## config.mk

```make
export PLATFORM = asap7
export DESIGN_NAME = occ_fetch
export DESIGN_NICKNAME = d
export VERILOG_FILES = /design/src/rtl/occ_fetch_pkg.sv /design/src/rtl/occ_slice.sv /design/src/rtl/occ_fetch.sv
export SDC_FILE = /design/constraint.sdc
export NUM_CORES = 1
export LEC_CHECK = 0
export ABC_AREA = 1
export BUFFER_PORTS_ARGS = -buffer_cell BUFx4_ASAP7_75t_R
export CORE_MARGIN = 1
export CORE_UTILIZATION = 40
export CORNER = BC
export CTS_CLUSTER_DIAMETER = 15
export DETAILED_ROUTE_END_ITERATION = 16
export GPL_TIMING_DRIVEN = 0
export PLACE_DENSITY = 0.67
export SLEW_MARGIN = 20
export SYNTH_ARGS = -nofsm -noshare
export SYNTH_HDL_FRONTEND = slang
export SYNTH_HIERARCHICAL = 1
export SYNTH_MINIMUM_KEEP_SIZE = 0
export SYNTH_SLANG_ARGS = --single-unit
```

## constraint.sdc

```tcl
# times in ps, capacitances in fF
create_clock -name clk -period 620 [get_ports clk]
set_input_delay 31 -clock clk [delete_from_list [all_inputs] [get_ports clk]]
set_output_delay 31 -clock clk [all_outputs]
set_load 2 [all_outputs]
```

## src/rtl/occ_fetch_pkg.sv

```systemverilog
// Shared definitions for the backtracking search pipeline: position codes,
// symbol indices and the fetch-stage FSM encoding.
package occ_fetch_pkg;

  localparam int unsigned SYMW = 2;

  localparam logic [SYMW-1:0] SYM_A = 2'd0;
  localparam logic [SYMW-1:0] SYM_C = 2'd1;
  localparam logic [SYMW-1:0] SYM_G = 2'd2;
  localparam logic [SYMW-1:0] SYM_T = 2'd3;

  // Symbol-bearing codes are packed as 4 + 4*sym + kind, kind = MATCH/SNP/INSERTION/DELETION.
  typedef enum logic [4:0] {
    POS_NONE        = 5'd0,
    POS_STOP_1      = 5'd1,
    POS_STOP_2      = 5'd2,
    POS_A_MATCH     = 5'd4,
    POS_A_SNP       = 5'd5,
    POS_A_INSERTION = 5'd6,
    POS_A_DELETION  = 5'd7,
    POS_C_MATCH     = 5'd8,
    POS_C_SNP       = 5'd9,
    POS_C_INSERTION = 5'd10,
    POS_C_DELETION  = 5'd11,
    POS_G_MATCH     = 5'd12,
    POS_G_SNP       = 5'd13,
    POS_G_INSERTION = 5'd14,
    POS_G_DELETION  = 5'd15,
    POS_T_MATCH     = 5'd16,
    POS_T_SNP       = 5'd17,
    POS_T_INSERTION = 5'd18,
    POS_T_DELETION  = 5'd19
  } pos_e;

  typedef enum logic [1:0] {
    ST_IDLE = 2'd0,
    ST_RD_K = 2'd1,
    ST_RD_L = 2'd2,
    ST_OUT  = 2'd3
  } state_e;

endpackage

```

## src/rtl/occ_slice.sv

```systemverilog
// Combinational position decode and per-symbol count selection from one Occ ROM word.
module occ_slice
  import occ_fetch_pkg::*;
#(
  parameter int unsigned POSW = 5,
  parameter int unsigned NSYM = 4,
  parameter int unsigned OCCW = 8
) (
  input  logic [POSW-1:0]      position_i,
  input  logic [NSYM*OCCW-1:0] rom_word_i,
  output logic [SYMW-1:0]      sym_o,
  output logic                 bypass_o,
  output logic [OCCW-1:0]      occ_o
);

  logic [POSW-1:0] rel;

  always_comb begin
    rel      = position_i - POSW'(POS_A_MATCH);
    bypass_o = (position_i < POSW'(POS_A_MATCH)) || (position_i > POSW'(POS_T_DELETION));
    sym_o    = rel[3:2];
    occ_o    = rom_word_i[sym_o*OCCW +: OCCW];
  end

endmodule

```

## src/rtl/occ_fetch.sv

```systemverilog
// Occ-table fetch stage: reads Occ(sym, k-1) and Occ(sym, l) for one search tuple
// and presents the tuple plus both counts downstream over valid/ready.
module occ_fetch
  import occ_fetch_pkg::*;
#(
  parameter int unsigned PW    = 8,
  parameter int unsigned AW    = 12,
  parameter int unsigned POSW  = 5,
  parameter int unsigned NSYM  = 4,
  parameter int unsigned OCCW  = 8,
  parameter int unsigned ROMAW = 8
) (
  input  logic                 clk,
  input  logic                 rst,
  input  logic                 in_valid,
  output logic                 in_ready,
  input  logic [PW-1:0]        i_in,
  input  logic [PW-1:0]        z_in,
  input  logic [PW-1:0]        k_in,
  input  logic [PW-1:0]        l_in,
  input  logic [AW-1:0]        addr_in,
  input  logic [POSW-1:0]      position_in,
  output logic                 rom_ce,
  output logic [ROMAW-1:0]     rom_addr,
  input  logic [NSYM*OCCW-1:0] rom_data,
  input  logic                 rom_valid,
  output logic                 out_valid,
  input  logic                 out_ready,
  output logic [PW-1:0]        i_out,
  output logic [PW-1:0]        z_out,
  output logic [PW-1:0]        k_out,
  output logic [PW-1:0]        l_out,
  output logic [AW-1:0]        addr_out,
  output logic [POSW-1:0]      position_out,
  output logic [OCCW-1:0]      occ_k_out,
  output logic [OCCW-1:0]      occ_l_out
);

  state_e          state_q, state_d;
  logic [PW-1:0]   i_q, i_d, z_q, z_d, k_q, k_d, l_q, l_d;
  logic [AW-1:0]   addr_q, addr_d;
  logic [POSW-1:0] pos_q, pos_d;
  logic [OCCW-1:0] occ_k_q, occ_k_d, occ_l_q, occ_l_d;

  logic [POSW-1:0] pos_sel;
  logic [SYMW-1:0] sym;
  logic            bypass;
  logic [OCCW-1:0] occ_sel;
  logic [PW-1:0]   k_m1;

  // One selector serves both the accept-time decode and the ROM slice in the read states.
  assign pos_sel = (state_q == ST_IDLE) ? position_in : pos_q;

  occ_slice #(
    .POSW (POSW),
    .NSYM (NSYM),
    .OCCW (OCCW)
  ) u_slice (
    .position_i (pos_sel),
    .rom_word_i (rom_data),
    .sym_o      (sym),
    .bypass_o   (bypass),
    .occ_o      (occ_sel)
  );

  always_comb begin
    state_d = state_q;
    i_d     = i_q;
    z_d     = z_q;
    k_d     = k_q;
    l_d     = l_q;
    addr_d  = addr_q;
    pos_d   = pos_q;
    occ_k_d = occ_k_q;
    occ_l_d = occ_l_q;
    case (state_q)
      ST_IDLE: begin
        if (in_valid) begin
          i_d    = i_in;
          z_d    = z_in;
          k_d    = k_in;
          l_d    = l_in;
          addr_d = addr_in;
          pos_d  = position_in;
          if (bypass) begin
            occ_k_d = '0;
            occ_l_d = '0;
            state_d = ST_OUT;
          end else if (k_in == '0) begin
            occ_k_d = '0;
            state_d = ST_RD_L;
          end else begin
            state_d = ST_RD_K;
          end
        end
      end
      ST_RD_K: begin
        if (rom_valid) begin
          occ_k_d = occ_sel;
          state_d = ST_RD_L;
        end
      end
      ST_RD_L: begin
        if (rom_valid) begin
          occ_l_d = occ_sel;
          state_d = ST_OUT;
        end
      end
      ST_OUT: begin
        if (out_ready) state_d = ST_IDLE;
      end
      default: state_d = ST_IDLE;
    endcase
  end

  always_ff @(posedge clk) begin
    if (rst) begin
      state_q <= ST_IDLE;
      i_q     <= '0;
      z_q     <= '0;
      k_q     <= '0;
      l_q     <= '0;
      addr_q  <= '0;
      pos_q   <= '0;
      occ_k_q <= '0;
      occ_l_q <= '0;
    end else begin
      state_q <= state_d;
      i_q     <= i_d;
      z_q     <= z_d;
      k_q     <= k_d;
      l_q     <= l_d;
      addr_q  <= addr_d;
      pos_q   <= pos_d;
      occ_k_q <= occ_k_d;
      occ_l_q <= occ_l_d;
    end
  end

  always_comb begin
    k_m1     = k_q - PW'(1);
    rom_addr = '0;
    if (state_q == ST_RD_K)      rom_addr = ROMAW'(k_m1);
    else if (state_q == ST_RD_L) rom_addr = ROMAW'(l_q);
  end

  assign rom_ce       = (state_q == ST_RD_K) || (state_q == ST_RD_L);
  assign in_ready     = (state_q == ST_IDLE);
  assign out_valid    = (state_q == ST_OUT);
  assign i_out        = i_q;
  assign z_out        = z_q;
  assign k_out        = k_q;
  assign l_out        = l_q;
  assign addr_out     = addr_q;
  assign position_out = pos_q;
  assign occ_k_out    = occ_k_q;
  assign occ_l_out    = occ_l_q;

endmodule
```

## asap7_excerpts/config.mk

```make
# From asap7/config.mk (excerpt)
# The design's config.mk overrides what is set with ?=.
export DONT_USE_CELLS          = *x1p*_ASAP7* *xp*_ASAP7*
export DONT_USE_CELLS          += SDF* ICG*
export MIN_ROUTING_LAYER       ?= M2
export MIN_CLK_ROUTING_LAYER   ?= M4
export MAX_ROUTING_LAYER       ?= M7
```

## asap7_excerpts/tech.lef

```lef
# From asap7/lef/asap7_tech_1x_201209.lef (excerpt)
LAYER M1
  TYPE ROUTING ;
  DIRECTION VERTICAL ;
  PITCH 0.036 ;
  WIDTH 0.018 ;
END M1
LAYER M2
  TYPE ROUTING ;
  DIRECTION HORIZONTAL ;
  WIDTH 0.018 ;
  PITCH 0.045 0.036 ;
END M2
LAYER M3
  TYPE ROUTING ;
  DIRECTION VERTICAL ;
  PITCH 0.036 ;
  WIDTH 0.018 ;
END M3
LAYER M4
  TYPE ROUTING ;
  DIRECTION HORIZONTAL ;
  PITCH 0.048 ;
  WIDTH 0.024 ;
END M4
LAYER M5
  TYPE ROUTING ;
  DIRECTION VERTICAL ;
  PITCH 0.048 ;
  WIDTH 0.024 ;
END M5
LAYER M6
  TYPE ROUTING ;
  DIRECTION HORIZONTAL ;
  PITCH 0.064 ;
  WIDTH 0.032 ;
END M6
LAYER M7
  TYPE ROUTING ;
  DIRECTION VERTICAL ;
  PITCH 0.064 ;
  WIDTH 0.032 ;
  TYPE ROUTING ;
  DIRECTION VERTICAL ;
END M7
# From asap7/lef/asap7sc7p5t_28_R_1x_220121a.lef (excerpt)
SITE asap7sc7p5t
  CLASS CORE ;
  SIZE 0.054 BY 0.270 ;
END asap7sc7p5t
```

## asap7_excerpts/setRC.tcl

```tcl
# From asap7/setRC.tcl (excerpt)
# kohm/um and fF/um, for estimates until the routed wires are extracted.
set_layer_rc -layer M2 -resistance 4.62311E-02 -capacitance 1.84542E-01
set_layer_rc -layer M3 -resistance 3.63251E-02 -capacitance 1.53955E-01
set_layer_rc -layer M4 -resistance 2.03083E-02 -capacitance 1.89434E-01
set_layer_rc -layer M5 -resistance 1.93005E-02 -capacitance 1.71593E-01
set_layer_rc -layer M6 -resistance 1.18619E-02 -capacitance 1.76146E-01
set_layer_rc -layer M7 -resistance 1.25311E-02 -capacitance 1.47030E-01
set_wire_rc -signal -resistance 3.23151E-02 -capacitance 1.73323E-01
set_wire_rc -clock -resistance 5.13971E-02 -capacitance 1.44549E-01
```

## asap7_excerpts/cells.lib

```liberty
/* Excerpt of the cell library that the flow read, with its values unchanged. It holds, for a
   selection of cell families, the type with the most instances after synthesis of run 1. Some cells
   of the worst setup path after synthesis of run 1 are included. Some of that path's arcs have
   their delay table, in full. Where several tables fit an arc's edges, the slowest sets its delay;
   tables that set no delay on this path are left out. All files have the units and conditions of
   the first. Everything else is left out. */
/* asap7/lib/NLDM/asap7sc7p5t_AO_RVT_FF_nldm_211120.lib.gz */
library (asap7sc7p5t_AO_RVT_FF_nldm_211120) {
  delay_model : table_lookup;
  capacitive_load_unit (1,ff);
  leakage_power_unit : "1pW";
  time_unit : "1ps";
  voltage_unit : "1V";
  nom_temperature : 0;
  nom_voltage : 0.77;
  operating_conditions (PVT_0P77V_0C) {
    process : 1;
    temperature : 0;
    voltage : 0.77;
  }
  lu_table_template (delay_template_7x7_x1) {
    variable_1 : input_net_transition;
    variable_2 : total_output_net_capacitance;
  }
  cell (AOI21x1_ASAP7_75t_R) {
    area : 0.11664;
    pin (Y) {
      direction : output;
      function : "(!A1 * !B) + (!A2 * !B)";
      timing () {
        related_pin : "B";
        timing_sense : negative_unate;
        timing_type : combinational;
        when : "(A1 * !A2)";
        cell_rise (delay_template_7x7_x1) {
          index_1 ("5, 10, 20, 40, 80, 160, 320");
          index_2 ("0.36, 0.72, 1.44, 2.88, 5.76, 11.52, 23.04");
          values ( \
            "6.58224, 7.57425, 9.47029, 13.229, 20.5693, 35.1955, 64.3612", \
            "8.05003, 9.04459, 10.9626, 14.6989, 22.0752, 36.696, 65.8836", \
            "10.1169, 11.4443, 13.8547, 17.8818, 25.2913, 39.8242, 68.9943", \
            "12.9424, 14.6526, 17.8209, 23.0963, 31.6689, 46.3363, 75.462", \
            "16.785, 19.029, 23.0274, 29.9133, 41.2563, 59.0409, 88.1461", \
            "22.3696, 25.2988, 30.3598, 39.3327, 54.1722, 77.5126, 113.554", \
            "30.5717, 34.2711, 40.972, 52.4448, 71.599, 102.22, 149.492" \
          );
        }
      }
    }
    pin (A1) {
      direction : input;
      capacitance : 1.23979;
    }
    pin (A2) {
      direction : input;
      capacitance : 1.08977;
    }
    pin (B) {
      direction : input;
      capacitance : 1.24162;
    }
  }
}
/* asap7/lib/NLDM/asap7sc7p5t_INVBUF_RVT_FF_nldm_220122.lib.gz */
library (asap7sc7p5t_INVBUF_RVT_FF_nldm_211120) {
  lu_table_template (delay_template_7x7_x1) {
    variable_1 : input_net_transition;
    variable_2 : total_output_net_capacitance;
  }
  cell (BUFx4f_ASAP7_75t_R) {
    area : 0.11664;
    pin (Y) {
      direction : output;
      function : "A";
      timing () {
        related_pin : "A";
        timing_sense : positive_unate;
        timing_type : combinational;
        cell_rise (delay_template_7x7_x1) {
          index_1 ("5, 10, 20, 40, 80, 160, 320");
          index_2 ("2.88, 5.76, 11.52, 23.04, 46.08, 92.16, 184.32");
          values ( \
            "12.3425, 14.6753, 18.7598, 26.5801, 41.9685, 72.6494, 133.942", \
            "13.8758, 16.171, 20.2855, 28.1012, 43.4944, 74.1824, 135.469", \
            "16.5135, 18.815, 22.9114, 30.6994, 46.1162, 76.8044, 138.095", \
            "20.0382, 22.4149, 26.6022, 34.4183, 49.7349, 80.5234, 141.855", \
            "24.6329, 27.1057, 31.3138, 39.1636, 54.6129, 85.3131, 146.661", \
            "30.3348, 32.9988, 37.4095, 45.1597, 60.6023, 91.2461, 152.452", \
            "36.7901, 39.8875, 44.6606, 52.694, 67.7352, 98.6292, 159.502" \
          );
        }
      }
    }
    pin (A) {
      direction : input;
      capacitance : 1.08995;
    }
  }
  cell (INVx1_ASAP7_75t_R) {
    area : 0.04374;
    leakage_power () {
      value : 32.6162;
    }
    pin (Y) {
      direction : output;
      function : "!A";
    }
    pin (A) {
      direction : input;
      capacitance : 0.683716;
    }
  }
}
/* asap7/lib/NLDM/asap7sc7p5t_OA_RVT_FF_nldm_211120.lib.gz */
library (asap7sc7p5t_OA_RVT_FF_nldm_211120) {
  cell (OA21x2_ASAP7_75t_R) {
    area : 0.10206;
    leakage_power () {
      value : 118.393;
    }
    pin (Y) {
      direction : output;
      function : "(A1 * B) + (A2 * B)";
    }
    pin (A1) {
      direction : input;
      capacitance : 0.618357;
    }
    pin (A2) {
      direction : input;
      capacitance : 0.64849;
    }
    pin (B) {
      direction : input;
      capacitance : 0.636321;
    }
  }
}
/* asap7/lib/NLDM/asap7sc7p5t_SIMPLE_RVT_FF_nldm_211120.lib.gz */
library (asap7sc7p5t_SIMPLE_RVT_FF_nldm_250407) {
  lu_table_template (delay_template_7x7) {
    variable_1 : input_net_transition;
    variable_2 : total_output_net_capacitance;
  }
  cell (AND3x1_ASAP7_75t_R) {
    area : 0.08748;
    pin (Y) {
      direction : output;
      function : "(A * B * C)";
      timing () {
        related_pin : "B";
        timing_sense : positive_unate;
        timing_type : combinational;
        cell_rise (delay_template_7x7) {
          index_1 ("5, 10, 20, 40, 80, 160, 320");
          index_2 ("0.72, 1.44, 2.88, 5.76, 11.52, 23.04, 46.08");
          values ( \
            "16.7725, 19.377, 23.8259, 31.8249, 47.072, 77.2787, 137.556", \
            "17.7186, 20.3156, 24.7689, 32.771, 48.0234, 78.2219, 138.515", \
            "19.5793, 22.1907, 26.653, 34.652, 49.9277, 80.1295, 140.418", \
            "22.2795, 24.9614, 29.5257, 37.6974, 53.023, 83.2383, 143.532", \
            "26.2325, 28.9676, 33.5729, 41.7565, 57.2065, 87.5833, 147.897", \
            "31.7725, 34.6854, 39.4779, 47.7063, 63.1082, 93.4879, 153.993", \
            "39.2848, 42.629, 47.7858, 56.3258, 71.9671, 102.407, 162.912" \
          );
        }
      }
    }
    pin (A) {
      direction : input;
      capacitance : 0.653322;
    }
    pin (B) {
      direction : input;
      capacitance : 0.612447;
    }
    pin (C) {
      direction : input;
      capacitance : 0.645417;
    }
  }
  cell (NAND2x1_ASAP7_75t_R) {
    area : 0.08748;
    cell_leakage_power : 73.0228;
    leakage_power () {
      value : 73.0228;
    }
    pin (Y) {
      direction : output;
      function : "(!A) + (!B)";
    }
    pin (A) {
      direction : input;
      capacitance : 1.07898;
    }
    pin (B) {
      direction : input;
      capacitance : 1.08055;
    }
  }
  cell (NOR2x1_ASAP7_75t_R) {
    area : 0.08748;
    cell_leakage_power : 45.8729;
    leakage_power () {
      value : 45.8729;
    }
    pin (Y) {
      direction : output;
      function : "(!A * !B)";
    }
    pin (A) {
      direction : input;
      capacitance : 1.08944;
    }
    pin (B) {
      direction : input;
      capacitance : 1.10419;
    }
  }
}
/* asap7/lib/NLDM/asap7sc7p5t_SEQ_RVT_FF_nldm_220123.lib */
library (asap7sc7p5t_SEQ_RVT_FF_nldm_220123) {
  cell (DFFHQNx1_ASAP7_75t_R) {
    area : 0.2916;
    leakage_power () {
      value : 150.698;
    }
    pin (QN) {
      direction : output;
      function : "IQN";
    }
    pin (CLK) {
      direction : input;
      capacitance : 0.52201;
    }
    pin (D) {
      direction : input;
      capacitance : 0.62135;
    }
    ff (IQN,IQNN) {
      clocked_on : "CLK";
      next_state : "!D";
    }
  }
}
```

After elaboration in Yosys (flattened, before gate mapping):

Index checks and enable logic that the tools add are counted.

* register bits: 67
* bits of input ports: 86
* output and inout bits: 76

* add/subtract/negate cells: 2
* magnitude comparators: 2
* equality and inequality tests: 9
* shift operators: 1
* multiplexer cells: 18
* reduce and logical (&&, ||, !) cells: 10

Operators by type and width (number)
* 2-to-1 mux 8 bit: 8
* one-hot mux 8 bit (2 select lines): 2
* variable part select 32 x 6 -> 8 bit: 1
* 2-to-1 mux 2 bit: 6
* AND reduction 4 bit: 3
* zero test 8 bit: 1
* one-hot mux 2 bit (4 select lines): 1
* subtractor 8 x 1 -> 8 bit, second input constant: 1
* inequality test 2 bit, second input constant: 3
* greater-than comparator 5 bit, second input constant: 1
* < comparator 5 x 3 -> 1 bit, second input constant: 1
* 2-to-1 mux 5 bit: 1
* == test 2 bit, second input constant: 2
* inequality test 2 x 1 -> 1 bit, second input constant: 2
* nonzero test 2 bit: 2
* subtractor 4 x 3 -> 4 bit, second input constant: 1
* inequality test 3 x 1 -> 1 bit, second input constant: 1
* == test 2 x 1 -> 1 bit, second input constant: 1
* zero test 2 bit: 1
* logical OR 1 bit: 2
* AND reduction 2 bit: 1

Longest topological paths before layout:

Gate-level depths: netlist of run 1.

* depth after elaboration: 7
* depth in mapped cells: 13

Hierarchy:

Netlist of run 1, hierarchy kept.

Modules (own cells, without submodules)
* occ_fetch: instances 1, cells an instance 403, area an instance 49.659 sq um
* occ_slice: instances 1, cells an instance 96, area an instance 8.908 sq um

Worst setup path before layout of run 1:

No wires, ideal clock.

* kind: flip-flop to flip-flop
* start point: reg state_q[1]
* end point: reg occ_l_q[4] (netlist: occ_l_out[4])
* library setup time: 15.0 ps
* arrival time: 257.9 ps
* data required time: 605.0 ps
* slack: 347.2 ps
* stages on the path, launching flop included: 14
* path buffers: 5
* clock period less this slack: 272.8 ps
* path through: DFFHQNx1 BUFx4f BUFx3 AND3x1 AO21x1 BUFx12f OR2x2 BUFx12f XNOR2x1 NOR2x1 AOI21x1 BUFx6f OAI21x1 AOI21x1

* longest elaborated chain between the ends: 6

RTL lines
* start, declared: line occ_fetch.sv:39 `state_e state_q, state_d;`
* start signal, assigned: line occ_fetch.sv:128 `state_q <= state_d;`
* zero test 2 bit (*): line occ_fetch.sv:52 `assign pos_sel = (state_q == ST_IDLE) ? position_in : pos_q;`
* 2-to-1 mux 5 bit (*): line occ_fetch.sv:52
* named net pos_sel[2]: line occ_fetch.sv:45 `logic [POSW-1:0] pos_sel;`
* < comparator 5 x 3 -> 1 bit / greater-than comparator 5 bit (equally long branches): line occ_slice.sv:20 `bypass_o = (position_i < POSW'(POS_A_MATCH)) || (position_i > POSW'(POS_T_DELETION));`
* logical OR 1 bit (*): line occ_slice.sv:20
* named net bypass: line occ_fetch.sv:47 `logic bypass;`
* inequality test 2 x 1 -> 1 bit (no line) (*)
* AND reduction 4 bit (no line) (*)
* end signal, assigned: line occ_fetch.sv:136 `occ_l_q <= occ_l_d;`
* end, declared: line occ_fetch.sv:43 `logic [OCCW-1:0] occ_k_q, occ_k_d, occ_l_q, occ_l_d;`

Mark *: on every way through the listed nets, which the timed path passes. The rest lies on a longest branch. The select of a mux whose other input is x is not followed.
A chain may end at the register's enable or synchronous reset.

Worst setup path in the final report of run 1:

Ends and elaborated chain as after synthesis.

Use of the excerpt's cells after synthesis of run 1:

Cells by type
* INVx1: number 110, total area 4.811 sq um
* OA21x2: number 105, total area 10.716 sq um
* DFFHQNx1: number 67, total area 19.537 sq um
* NOR2x1: number 53, total area 4.636 sq um
* NAND2x1: number 22, total area 1.925 sq um
* AOI21x1: number 16, total area 1.866 sq um
* AND3x1: number 8, total area 0.700 sq um
* BUFx4f: number 2, total area 0.233 sq um
* other types (21): number 116, total area 14.143 sq um
* total: number 499, total area 58.568 sq um

Cell delays on the worst setup path before layout of run 1:

No wires, ideal clock.

* kind: flip-flop to flip-flop
* launch clock arrival: 0.0 ps

Arcs
* DFFHQNx1: arc CLK to QN, edge in and out rise to rise, slew at the input 0.0 ps, fanout 1, load capacitance 1.09 fF, cell delay 33.9 ps
* BUFx4f: arc A to Y, edge in and out rise to rise, slew at the input 15.1 ps, fanout 6, load capacitance 7.76 fF, cell delay 18.9 ps
* BUFx3: arc A to Y, edge in and out rise to rise, slew at the input 14.8 ps, fanout 10, load capacitance 7.23 fF, cell delay 20.3 ps
* AND3x1: arc B to Y, edge in and out rise to rise, slew at the input 17.6 ps, fanout 1, load capacitance 0.63 fF, cell delay 18.8 ps
* AO21x1: arc B to Y, edge in and out rise to rise, slew at the input 8.8 ps, fanout 1, load capacitance 2.60 fF, cell delay 16.7 ps
* BUFx12f: arc A to Y, edge in and out rise to rise, slew at the input 19.0 ps, fanout 10, load capacitance 12.40 fF, cell delay 17.7 ps
* OR2x2: arc A to Y, edge in and out rise to rise, slew at the input 11.2 ps, fanout 1, load capacitance 2.60 fF, cell delay 18.1 ps
* BUFx12f: arc A to Y, edge in and out rise to rise, slew at the input 11.2 ps, fanout 9, load capacitance 12.41 fF, cell delay 15.7 ps
* XNOR2x1: arc B to Y, edge in and out rise to rise, slew at the input 11.0 ps, fanout 2, load capacitance 3.09 fF, cell delay 19.6 ps
* NOR2x1: arc A to Y, edge in and out rise to fall, slew at the input 24.3 ps, fanout 1, load capacitance 1.24 fF, cell delay 13.2 ps
* AOI21x1: arc B to Y, edge in and out fall to rise, slew at the input 14.4 ps, fanout 7, load capacitance 5.59 fF, cell delay 23.0 ps
* BUFx6f: arc A to Y, edge in and out rise to rise, slew at the input 37.7 ps, fanout 10, load capacitance 11.21 fF, cell delay 23.0 ps
* OAI21x1: arc A2 to Y, edge in and out rise to fall, slew at the input 15.3 ps, fanout 1, load capacitance 1.24 fF, cell delay 9.0 ps
* AOI21x1: arc B to Y, edge in and out fall to rise, slew at the input 14.9 ps, fanout 1, load capacitance 0.62 fF, cell delay 9.9 ps

* arrival time: 257.9 ps
* data required time: 605.0 ps
* slack: 347.2 ps

==> summary by stage, run 1 <==
Timing
The maximum achievable frequency is 3.466 GHz. The minimum period implied by the final worst setup slack is ~290 ps. Hold is met by 2.606 ps.

At the pin with the least slew margin, the transition time is 60.94 ps. The final max-slew violation count is 0. Setup repair after global routing left no endpoint under its margin.

The worst clock skew is 3.352 ps. The final sum of negative setup slack is 0 ps. The total setup violations reported at the end of the flow is 0. The count of endpoints failing hold in the final timing report came to 0. Of the available clock period, the critical path in the final layout requires 46.53%.

The worst-case headroom to the max-slew limit is 80.96%.

Drt
The total wirelength of the detailed-routed design is 1.396 mm. The DRC violation total after the first TritonRoute iteration is 53. The via density per instance is 5.920. Once detail routing completed, the nets flagged for antenna violations numbered 0. The number of DRC violations after detailed routing is 0.

The number of search-and-repair iterations in the first detailed-routing pass is 4. Dividing the detail-routed wire length by the instance count gives 1.743 µm. The final route contains between 4000 and 5000 vias.

Final layout
The layout overhead on the synthesized area is 41.52%. In the layout the commonest cells are BUFx4_ASAP7_75t_R, INVx1_ASAP7_75t_R, OA21x2_ASAP7_75t_R. The repair_antennas step left the layout with diodes totalling 0. The summed area of non-filler cells in the final layout is 82.20 µm². The register area is 19.54 µm². The most common library cell in the layout ignoring fill and taps is BUFx4_ASAP7_75t_R. Cells with a size suffix above 1 make up between 50% and 60% of the layout. The footprint of the multi-input gates is 30.55 µm². The count of filler cells inserted in the layout is about 760. The final layout net count is 794.

Setup path
The top cell family by delay on the critical path is buffers and inverters. The type of the setup path with the least slack is flop to flop. In this design, the stage delay of the slowest critical-path cell is 40 ps. Together, buffers and inverters on the worst path number 5. The worst setup path is launched from a flop. The critical path startpoint is state_q[1]. The worst-path cell with the longest stage delay is DFFHQNx1_ASAP7_75t_R. In this run the worst path has a maximum fanout of 10. At the worst endpoint, the arrival time is 326 ps. The startpoint identified for the worst register-to-register timing path is state_q[1].

The data required time of the worst path is between 600 and 700 ps. STA classifies the critical path endpoint as a flop. The critical path goes through BUFx4f -> BUFx3 -> AND3x1 -> AO21x1 -> BUFx12f -> OR2x2 -> BUFx12f -> XNOR2x1 -> NOR2x1 -> AOI21x1 -> BUFx6f -> OAI21x1 -> AOI21x1.

GRT
The residual overflow from global routing is 0. The via count of the first global-routing pass is 4835. The global-route total usage across every layer is 8.820%.

The maximum number of pins on one net before global-route repair is 15. The global-route wire length before repair is 2.205 mm.

CTS
No sink is reached through more buffers than the 2 on the longest clock path. CTS built an H-tree with a depth of 3. After clock tree synthesis, the flow added hold-fix buffers numbering 35. Gates resized during post-CTS repair numbered 0. Clock-pin slew was measured on the worst setup and hold paths at 20 ps. The post-CTS setup buffer count is 0. The buffer type at the clock tree root is BUFx4_ASAP7_75t_R. The clock net in this run drives a total of 67 sinks. The clock tree from TritonCTS is built. The clock latency at the later pin of the worst-skew pair is 48 ps. In this run, CTS created clock tree buffers numbering 9.

Floorplanning
The width of the die is 14.05 µm. From bottom edge to top edge, the die measures 14.05 µm. Row generation in the floorplan step produced 44 rows.

The starting density of the core is 40.79%. The total area inside the core boundary comes to 142.4 µm². The boundary pin count is 162.

The area enclosed by the die boundary is approximately 200 µm².

Place
The placer's final routability congestion estimate is 0.5395. The detailed placement HPWL is 1.125 mm. In this run the tool buffered the top-level ports with 160 buffer cells.

The placed instances occupy a cell area of 76.98 µm².

Outcome
The run finished with clean final reports.

Pwr
The leakage power of the design is 52.40 nW. The maximum resistive drop on vdd is approximately 2100 µV. For this design the ratio of total power to cell area is 10720 nW/µm².

Synthesis
The synthesized net count is around 580. The total number of yosys warnings is 33. A synthesized cell averages 0.1178 µm².

Synthesis handed over a netlist of 493 instances. The synthesized netlist occupies a cell area of around 58 µm².

Hold path
The startpoint identified for the worst hold timing path is k_in[7]. The min-delay analysis places its worst path in the category primary input to flop.

Job
The number of violations of the max-capacitance limit is 0.
[power by group]
| group | switching (mW) | internal, mW |
|---|---|---|
| registers | 0.0134 | 0.225 |
| clock network | 0.0749 | 0.0646 |
| logic | 0.263 | 0.241 |
| total | 0.351 | 0.530 |
[path summary, 6_finish.rpt]
| path | endpoint | slack [ps] | cells after the start |
|---|---|---|---|
| hold reg to reg | occ_k_out[5] | 43 | 3 |
| setup / recovery | occ_l_out[4] | 332 | 13 |
| hold / removal | k_out[7] | 3 | 2 |
| setup reg to reg | occ_l_out[4] | 332 | 13 |
[metrics by stage]
step	power [mW]	setup WS, ps	cells	utilization [%]
finish	0.8813	331.5	801	57.72
global route	0.9117	320.8	801	57.72
CTS	0.8854	334.3	792	57.26
detailed placement	0.7443	335.3	741	54.05
global placement	0.7414	337.3	741	54.05
floorplan	0.6155	349.2	493	-
[flip-flops by register name (all words and copies together) (netlist names)]
signal        flops
position_out      5
occ_k_out         8
i_out             8
z_out             8
occ_l_out         8
l_out             8
addr_out         12
state_q           2
k_out             8
[per-layer routing]
metal	vias up	global-route usage (%)	wire (µm)	part of all wire, %
M7	-	0	0	0
M6	0	0	0	0
M5	0	4.118	95	6.8
M4	117	3.076	112	8.0
M3	253	17.72	664	48
M2	2409	18.23	523	37
M1	1963	-	-	-
[final cells by class]
type	instances	share of cell area, %
clock buffers	10	1.650
inverters	112	6.048
clock inverters	6	0.7982
flip-flops and latches	67	23.77
plain buffers	29	3.689
repair buffers	204	23.77
multi-input cells	285	37.16
well taps	88	3.122
No activity file was read; power rests on OpenSTA's default activity.
==> inputs of run 2 (changes only) <==
--- a/config.mk
+++ b/config.mk
@@ -5,7 +5,7 @@
 export SDC_FILE = /design/constraint.sdc
 export NUM_CORES = 1
 export LEC_CHECK = 0
-export ABC_AREA = 1
+export ABC_AREA = 0
 export BUFFER_PORTS_ARGS = -buffer_cell BUFx4_ASAP7_75t_R
 export CORE_MARGIN = 1
 export CORE_UTILIZATION = 40
@@ -13,7 +13,7 @@
 export CTS_CLUSTER_DIAMETER = 15
 export DETAILED_ROUTE_END_ITERATION = 16
 export GPL_TIMING_DRIVEN = 0
-export PLACE_DENSITY = 0.67
+export PLACE_DENSITY = 0.68
 export SLEW_MARGIN = 20
 export SYNTH_ARGS = -nofsm -noshare
 export SYNTH_HDL_FRONTEND = slang
==> constraint.sdc (replaced) <==
# times in ps, capacitances in fF
create_clock -name clk -period 275 [get_ports clk]
set_input_delay 13.75 -clock clk [delete_from_list [all_inputs] [get_ports clk]]
set_output_delay 13.75 -clock clk [all_outputs]
set_load 2 [all_outputs]
==> run 2 against run 1 <==
Against the previous run:
- total power rose by 120%
- count of clock-buffer cells in the layout rose by 3
- combinational power rose by 120%
- area after synthesis fell by 13%
- largest power group unchanged
- highest routed layer unchanged
==> summary by stage, run 2 <==
Place
The number of buffers added on ports is 161. The placer's final routability congestion estimate is 0.5384. The number of placed instances, taps included, is 650. The detailed placement HPWL is 1.008 mm.

Timing
The minimum period implied by the final worst setup slack is about 260 ps. Static timing analysis puts the maximum clock frequency at 3.793 GHz. The final max-slew violation count is 0.

The portion of the clock cycle consumed by the worst path in the final layout is 95.88%. At the pin with the least slew margin, the transition time is 44.08 ps. The count of endpoints failing hold in the final timing report was 0.

In this run the tightest slew margin relative to its limit is between 80% and 90%. The worst clock skew is 2.634 ps. Setup repair after global routing left no endpoint under its margin. The total setup violations reported at the end of the flow is 0.

Final layout
The final instance count without filler cells is about 720. The filler cells instantiated in the layout total 655. The flip-flop count of the largest register after layout is 12.

The post-route netlist has ~57% of its cells at a drive strength greater than 1. In the layout the commonest cells are BUFx4_ASAP7_75t_R, INVx1_ASAP7_75t_R, NAND2x1_ASAP7_75t_R. The most common library cell in the layout ignoring fill and taps is BUFx4_ASAP7_75t_R. The repair_antennas step left the layout with diodes totalling 0. The final layout net count is roughly 720. From synthesis to final layout, the design area changed by 49.41%.

Setup path
The minimum setup slack among reg-to-reg paths is 11 ps. The element type at the critical path end is a flop. The data required time of the worst path is around 310 ps. The largest fanout on the critical path is 8.

The startpoint identified for the worst register-to-register timing path is state_q[0]. The critical path startpoint is state_q[0]. The type of the setup path with the least slack is flop to flop. At the worst endpoint, the arrival time is 302 ps. The element type at the critical path start is a flop.

In this run the critical register-to-register path is captured at occ_l_out[2]. The cell count of the worst reg-to-reg path is 12. The destination of the critical timing path is occ_l_out[2].

Pwr
The total power of the final layout is between 1.5 and 2 mW. In this run the static leakage power is 49.18 nW. The power density over the cells is between 20000 and 30000 nW/µm².

VDD sags by at most ~14000 µV.

Floorplanning
For this configuration, the core starts out at a cell density of 40.87%. The initialized floorplan defines between 40 and 50 standard-cell rows. The boundary pin count is around 160.

The area enclosed by the die boundary is 175.4 µm². The total area inside the core boundary comes to 123.7 µm². Measured along the x axis, the die boundary spans between 10 and 15 µm.

The vertical die dimension is 13.24 µm.

GRT
The maximum number of pins on one net before global-route repair is 17. The global-route wire length before repair is 2.024 mm. Global routing finished with a remaining overflow of 0. The via count of the first global-routing pass is 4365. The global-route total usage across every layer is 8.921%.

Synthesis
Counting every instance in the synthesized netlist gives 407. The number of nets in the synthesized netlist is 493. Summing every instance area after synthesis gives 50.58 µm². The mean area per synthesized cell is 0.1243 µm². The total number of yosys warnings is 33.

CTS
The clock slew at the register clock pins of the worst setup and hold paths is between 15 and 20 ps. The maximum buffer depth of the clock tree is 2. The number of sinks handled by clock tree synthesis is 67.

The clock reaches the later pin of the worst-skew pair after 45 ps. The clock tree from TritonCTS is built. The number of buffers inserted during clock tree synthesis is 9. The buffer type at the clock tree root is BUFx4_ASAP7_75t_R.

The deepest level of the CTS H-tree is 3.

Job
Across the run, the number of max-cap violations was 0.

Drt
The number of search-and-repair iterations in the first detailed-routing pass is 3. The post-detailed-route count of antenna-violating nets is 0. The total wirelength of the detailed-routed design is 1.281 mm. In this run, the number of DRC markers left after iteration 0 of detailed routing was 89.

After detailed routing, the number of remaining DRC violations is 0. The final route contains between 4000 and 5000 vias. The average routed wire per standard cell is 1.772 µm. The via density per instance is slightly above 6.

Hold path
The class of the tightest hold or removal check is primary input to flop.

Outcome
The run finished with clean final reports.
==> run 2: repair_timing <==
action                                 in CTS  in global routing
setup endpoints to repair                   8                  8
setup buffers                               5                  4
hold buffers                               52                  0
gates resized for setup                     1                  0
pin swaps                                   2                  0
endpoints found under the hold margin      51                  0
==> run 2: critical path: stages, from the launching register on <==
cell                  delay (ps)
DFFHQNx1_ASAP7_75t_R          39
BUFx6f_ASAP7_75t_R            16
NAND2x2_ASAP7_75t_R           15
OR2x2_ASAP7_75t_R             19
OA21x2_ASAP7_75t_R            16
BUFx6f_ASAP7_75t_R            14
OR2x2_ASAP7_75t_R             16
XNOR2x1_ASAP7_75t_R           20
AND4x1_ASAP7_75t_R            25
AO31x2_ASAP7_75t_R            22
BUFx4f_ASAP7_75t_R            16
AND3x1_ASAP7_75t_R            19
OA21x2_ASAP7_75t_R            15
==> run 2: layout make-up <==
type | instances | area (µm²) | share of cell area (%)
Multi-Input combinational cell | 226 | 24.09 | 31.87
Timing Repair Buffer | 222 | 21.16 | 28.00
Sequential cell | 67 | 19.54 | 25.85
Inverter | 88 | 3.864 | 5.113
Buffer | 24 | 2.887 | 3.820
Tap cell | 82 | 2.391 | 3.164
Clock buffer | 13 | 1.575 | 2.084
Clock inverter | 1 | 0.07290 | 0.09647
==> run 2: per-layer routing <==
metal / part of all wire (%) / track usage (%) / up-vias / wire [µm]
M2: 37 / 18.41 / 2223 / 471
M5: 6.8 / 4.149 / 0 / 87
M6: 0 / 0 / 0 / 0
M1: - / - / 1784 / -
M7: 0 / 0 / - / 0
M4: 12 / 5.442 / 91 / 148
M3: 45 / 16.29 / 269 / 573
==> run 2: worst min-delay path by stage <==
stage	start	end	depth (start not counted)
3_5_place_dp	rst	state_q[0]	2
5_1_grt	addr_in[4]	addr_out[4]	3
4_1_cts	rst	state_q[0]	4
6_report	rst	state_q[0]	4
3_3_place_gp	rst	state_q[0]	2
2_1_floorplan	rst	state_q[0]	1
==> run 2: power by group <==
group          leakage [nW]  internal (mW)  switching, mW
clock network          1.32          0.142          0.127
registers              10.9          0.518         0.0713
logic                  37.0          0.622          0.493
==> run 2: through the flow <==
step | area, µm² | hold slack [ps] | setup TNS, ps | utilization (%) | setup slack, ps
2_1_floorplan | 50.59 | 9.015 | -19.07 | - | -9.533
3_3_place_gp | 69.42 | 28.78 | -69.55 | 56.10 | -21.95
3_5_place_dp | 69.42 | 29.04 | -81.66 | 56.10 | -23.18
4_1_cts | 75.29 | 2.514 | 0 | 60.85 | 1.634
5_1_grt | 75.57 | 0.8629 | 0 | 61.07 | 4.989
6_report | 75.57 | 3.084 | 0 | 61.07 | 11.34
==> inputs of run 3 (changes only) <==
--- a/config.mk
+++ b/config.mk
@@ -13,7 +13,7 @@
 export CTS_CLUSTER_DIAMETER = 15
 export DETAILED_ROUTE_END_ITERATION = 16
 export GPL_TIMING_DRIVEN = 0
-export PLACE_DENSITY = 0.68
+export PLACE_DENSITY = 0.7
 export SLEW_MARGIN = 20
 export SYNTH_ARGS = -nofsm -noshare
 export SYNTH_HDL_FRONTEND = slang
==> run 3 against run 2 <==
Against the previous run:
- core utilization increased by 0.33 points
- global-route usage increased by 0.41 points
- non-clock buffer count increased by 5
- sequential share of layout area decreased by 0.14 points
- final area increased by 0.54%
- die area unchanged
- worst hold slack got worse by 0.52 ps
- clock skew increased by 0.53 ps
- first-iteration DRC count increased by 10%
- combinational power about the same
- final cell count increased by 0.83%
- routed wire length increased by 3.8%
==> summary by stage, run 3 (synthesized netlist as in run 2, its figures left out) <==
GRT
The via count of the first global-routing pass is about 4500. Global routing used 9.334% of the available tracks. Entering global routing, the biggest net connects 17 pins. The total overflow left after global routing is 0. The first global-routing pass estimated 2.109 mm of wire.

Hold path
The class of the tightest hold or removal check is primary input to flop.

Final layout
The most common library cell in the layout ignoring fill and taps is BUFx4_ASAP7_75t_R. Cells fill 61.40% of the core in the end. The final antenna diode count is 0. The layout overhead on the synthesized area is 50.22%. Of the cells placed in the final design, the portion with a size suffix greater than 1 is 57.19%. The count of filler cells inserted in the layout is between 600 and 700. The register area is 19.54 µm². The final layout net count is ~730. The multi-input combinational cells in the finished layout cover a total of roughly 24 µm². The register with the most flip-flops in the layout has 12 of them. After the flow finishes, the layout carries non-filler instances totaling 729. In the layout the commonest cells are BUFx4_ASAP7_75t_R, INVx1_ASAP7_75t_R, BUFx2_ASAP7_75t_R.

Floorplanning
The floorplan step set the die width to roughly 13 µm. For this design the top-level I/O count stands at 162. The vertical die dimension is 13.24 µm.

Once the floorplan was initialized, standard cells occupied 40.87% of the core. The floorplan step defined a die boundary enclosing about 180 µm². After floorplanning, the core was divided into 41 placement rows.

The placeable core area is 123.7 µm².

Place
Input and output buffers added on the ports amount to 161. Summed over all nets, the half-perimeter wirelength after detailed placement is 1.015 mm. Routability-driven placement finished with a final weighted congestion of ~0.55.

The number of instances in the placed design is 650.

Pwr
The cell-internal power is 1.277 mW. Summing internal, switching and leakage power gives about 2.0 mW. Power spread over the standard cell area amounts to 25990 nW/µm². The power share of the combinational group is 56.9%. VDD sags by at most 13610 µV. The power spent charging and discharging nets is between 0.6 and 0.7 mW. The sequential fraction of design power is approximately 30%. The analysis attributes to cell leakage a power of 49.42 nW. The switching part of the total is 35.32%. The share of total power in the clock network is 13.2%.

Drt
The count of vias placed by the detailed router is 4439. The total wirelength of the detailed-routed design is between 1 and 1.5 mm. The DRC violation total after the first TritonRoute iteration is 98. The post-detailed-route count of antenna-violating nets is 0. The number of search-and-repair iterations in the first detailed-routing pass is 3. Dividing the detail-routed wire length by the instance count gives 1.824 µm.

The via density per instance is 6.089. The number of DRC violations after detailed routing is 0.

Timing
Setup violations remaining at the end of the flow were counted as 0. The clock arrives with 3.164 ps of skew. The minimum period implied by the final worst setup slack is around 260 ps.

In the finished design, the share of the clock period the worst path needs comes to 95.71%. Hold timing on the final database bottoms out at a slack of 2.562 ps. Setup repair after global routing left no endpoint under its margin.

The worst-margin pin slew is approximately 43 ps. The count of endpoints failing hold in the final timing report is 0. The final max-slew violation count is 0. The maximum achievable frequency is between 3 and 4 GHz.

The worst-case headroom to the max-slew limit is 86.55%.

Setup path
The data arrival time at the worst-slack endpoint is approximately 300 ps. The critical path contains buffers and inverters numbering 2 combined. The top cell family by delay on the critical path is simple AND/OR/NAND/NOR gates. The worst-path cell with the longest stage delay is DFFHQNx1_ASAP7_75t_R.

By startpoint and endpoint, the worst setup path is classified as flop to flop. The data required time of the worst path is 314 ps. The signal on the critical path passes through BUFx6f -> NAND2x2 -> OR2x2 -> OA21x2 -> OR2x2 -> XNOR2x1 -> AND4x1 -> AO31x2 -> BUFx6f -> AND3x1 -> OA21x2. The largest fanout on the critical path is 10. On the worst path, the slowest cell contributes a delay of just under 40 ps. The element type at the critical path start is a flop.

The element type at the critical path end is a flop.

CTS
The buffer type at the clock tree root is BUFx4_ASAP7_75t_R. The later pin in the worst-skew pair is clocked with a latency of 47 ps. After clock tree synthesis, the clock-pin slew on the worst setup and hold paths is 17 ps. In this run the deepest clock path goes through 2 buffers. Counting every sink on the clock net gives 67. The post-cts sizing count is 0. The deepest level of the CTS H-tree is 3. The clock tree from TritonCTS is built.

The number of clock buffers added by TritonCTS is 9.

Outcome
The flow ran to the end, and the final reports show no timing, DRC or antenna violations.

Job
The number of violations of the max-capacitance limit is 0.
## run 3: cell types whose count changed in the layout (fill, tap and decap cells not counted)
cell,delta
BUFx6f_ASAP7_75t_R,+2
BUFx3_ASAP7_75t_R,-1
BUFx12_ASAP7_75t_R,-1
BUFx2_ASAP7_75t_R,+6
## run 3: power by group through the flow
stage                     Sequential (mW)  Clock (mW)  Combinational [mW]
final                               0.590       0.261                1.12
after global routing                0.596       0.274                1.17
after CTS                           0.591       0.263                1.11
after detailed placement            0.603           0                1.06
after global placement              0.603           0                1.06
after floorplan                     0.595           0               0.766
## run 3: tightest hold or removal path: stages
cell	delay, ps
BUFx2_ASAP7_75t_R	10
BUFx4_ASAP7_75t_R	18
BUFx2_ASAP7_75t_R	13
AOI211x1_ASAP7_75t_R	6
## run 3: stage by stage
step           worst slack (ps)  area (µm²)  setup TNS [ps]
3_5_place_dp             -23.17       69.42          -84.74
3_3_place_gp             -21.54       69.42          -70.86
4_1_cts                   2.013       75.33               0
2_1_floorplan            -9.533       50.59          -19.07
5_1_grt                   5.212       75.98               0
6_report                  11.80       75.98               0
## run 3: final cells by class
class,count,area share (%)
buffer,24,3.800
sequential,67,25.71
timing repair buffer,227,28.44
tap,82,3.147
inverter,88,5.085
clock inverter,1,0.09595
clock buffer,14,2.015
multi-input combinational,226,31.70
## run 3: timing repair
item / in CTS / in global routing
setup buffers: 5 / 4
pin swaps: 2 / 0
setup endpoints to repair: 8 / 8
hold buffers: 52 / 5
hold endpoints to repair: 51 / 5
## run 3: worst paths after layout
path	cells past startpoint	slack (ps)	startpoint	endpoint
worst min-delay path	4	3	rst	state_q[0]
worst max register to register	11	12	state_q[0]	occ_l_out[0]
worst min register to register	2	44	occ_k_out[3]	occ_k_out[3]
worst max-delay path	11	12	state_q[0]	occ_l_out[0]
## run 3: layer usage
| metal | track usage [%] | vias up | wire (µm) |
|---|---|---|---|
| M7 | 0 | - | 0 |
| M1 | - | 1795 | - |
| M3 | 17.95 | 302 | 617 |
| M6 | 0 | 0 | 0 |
| M4 | 5.802 | 92 | 161 |
| M5 | 3.730 | 0 | 84 |
| M2 | 18.63 | 2250 | 467 |
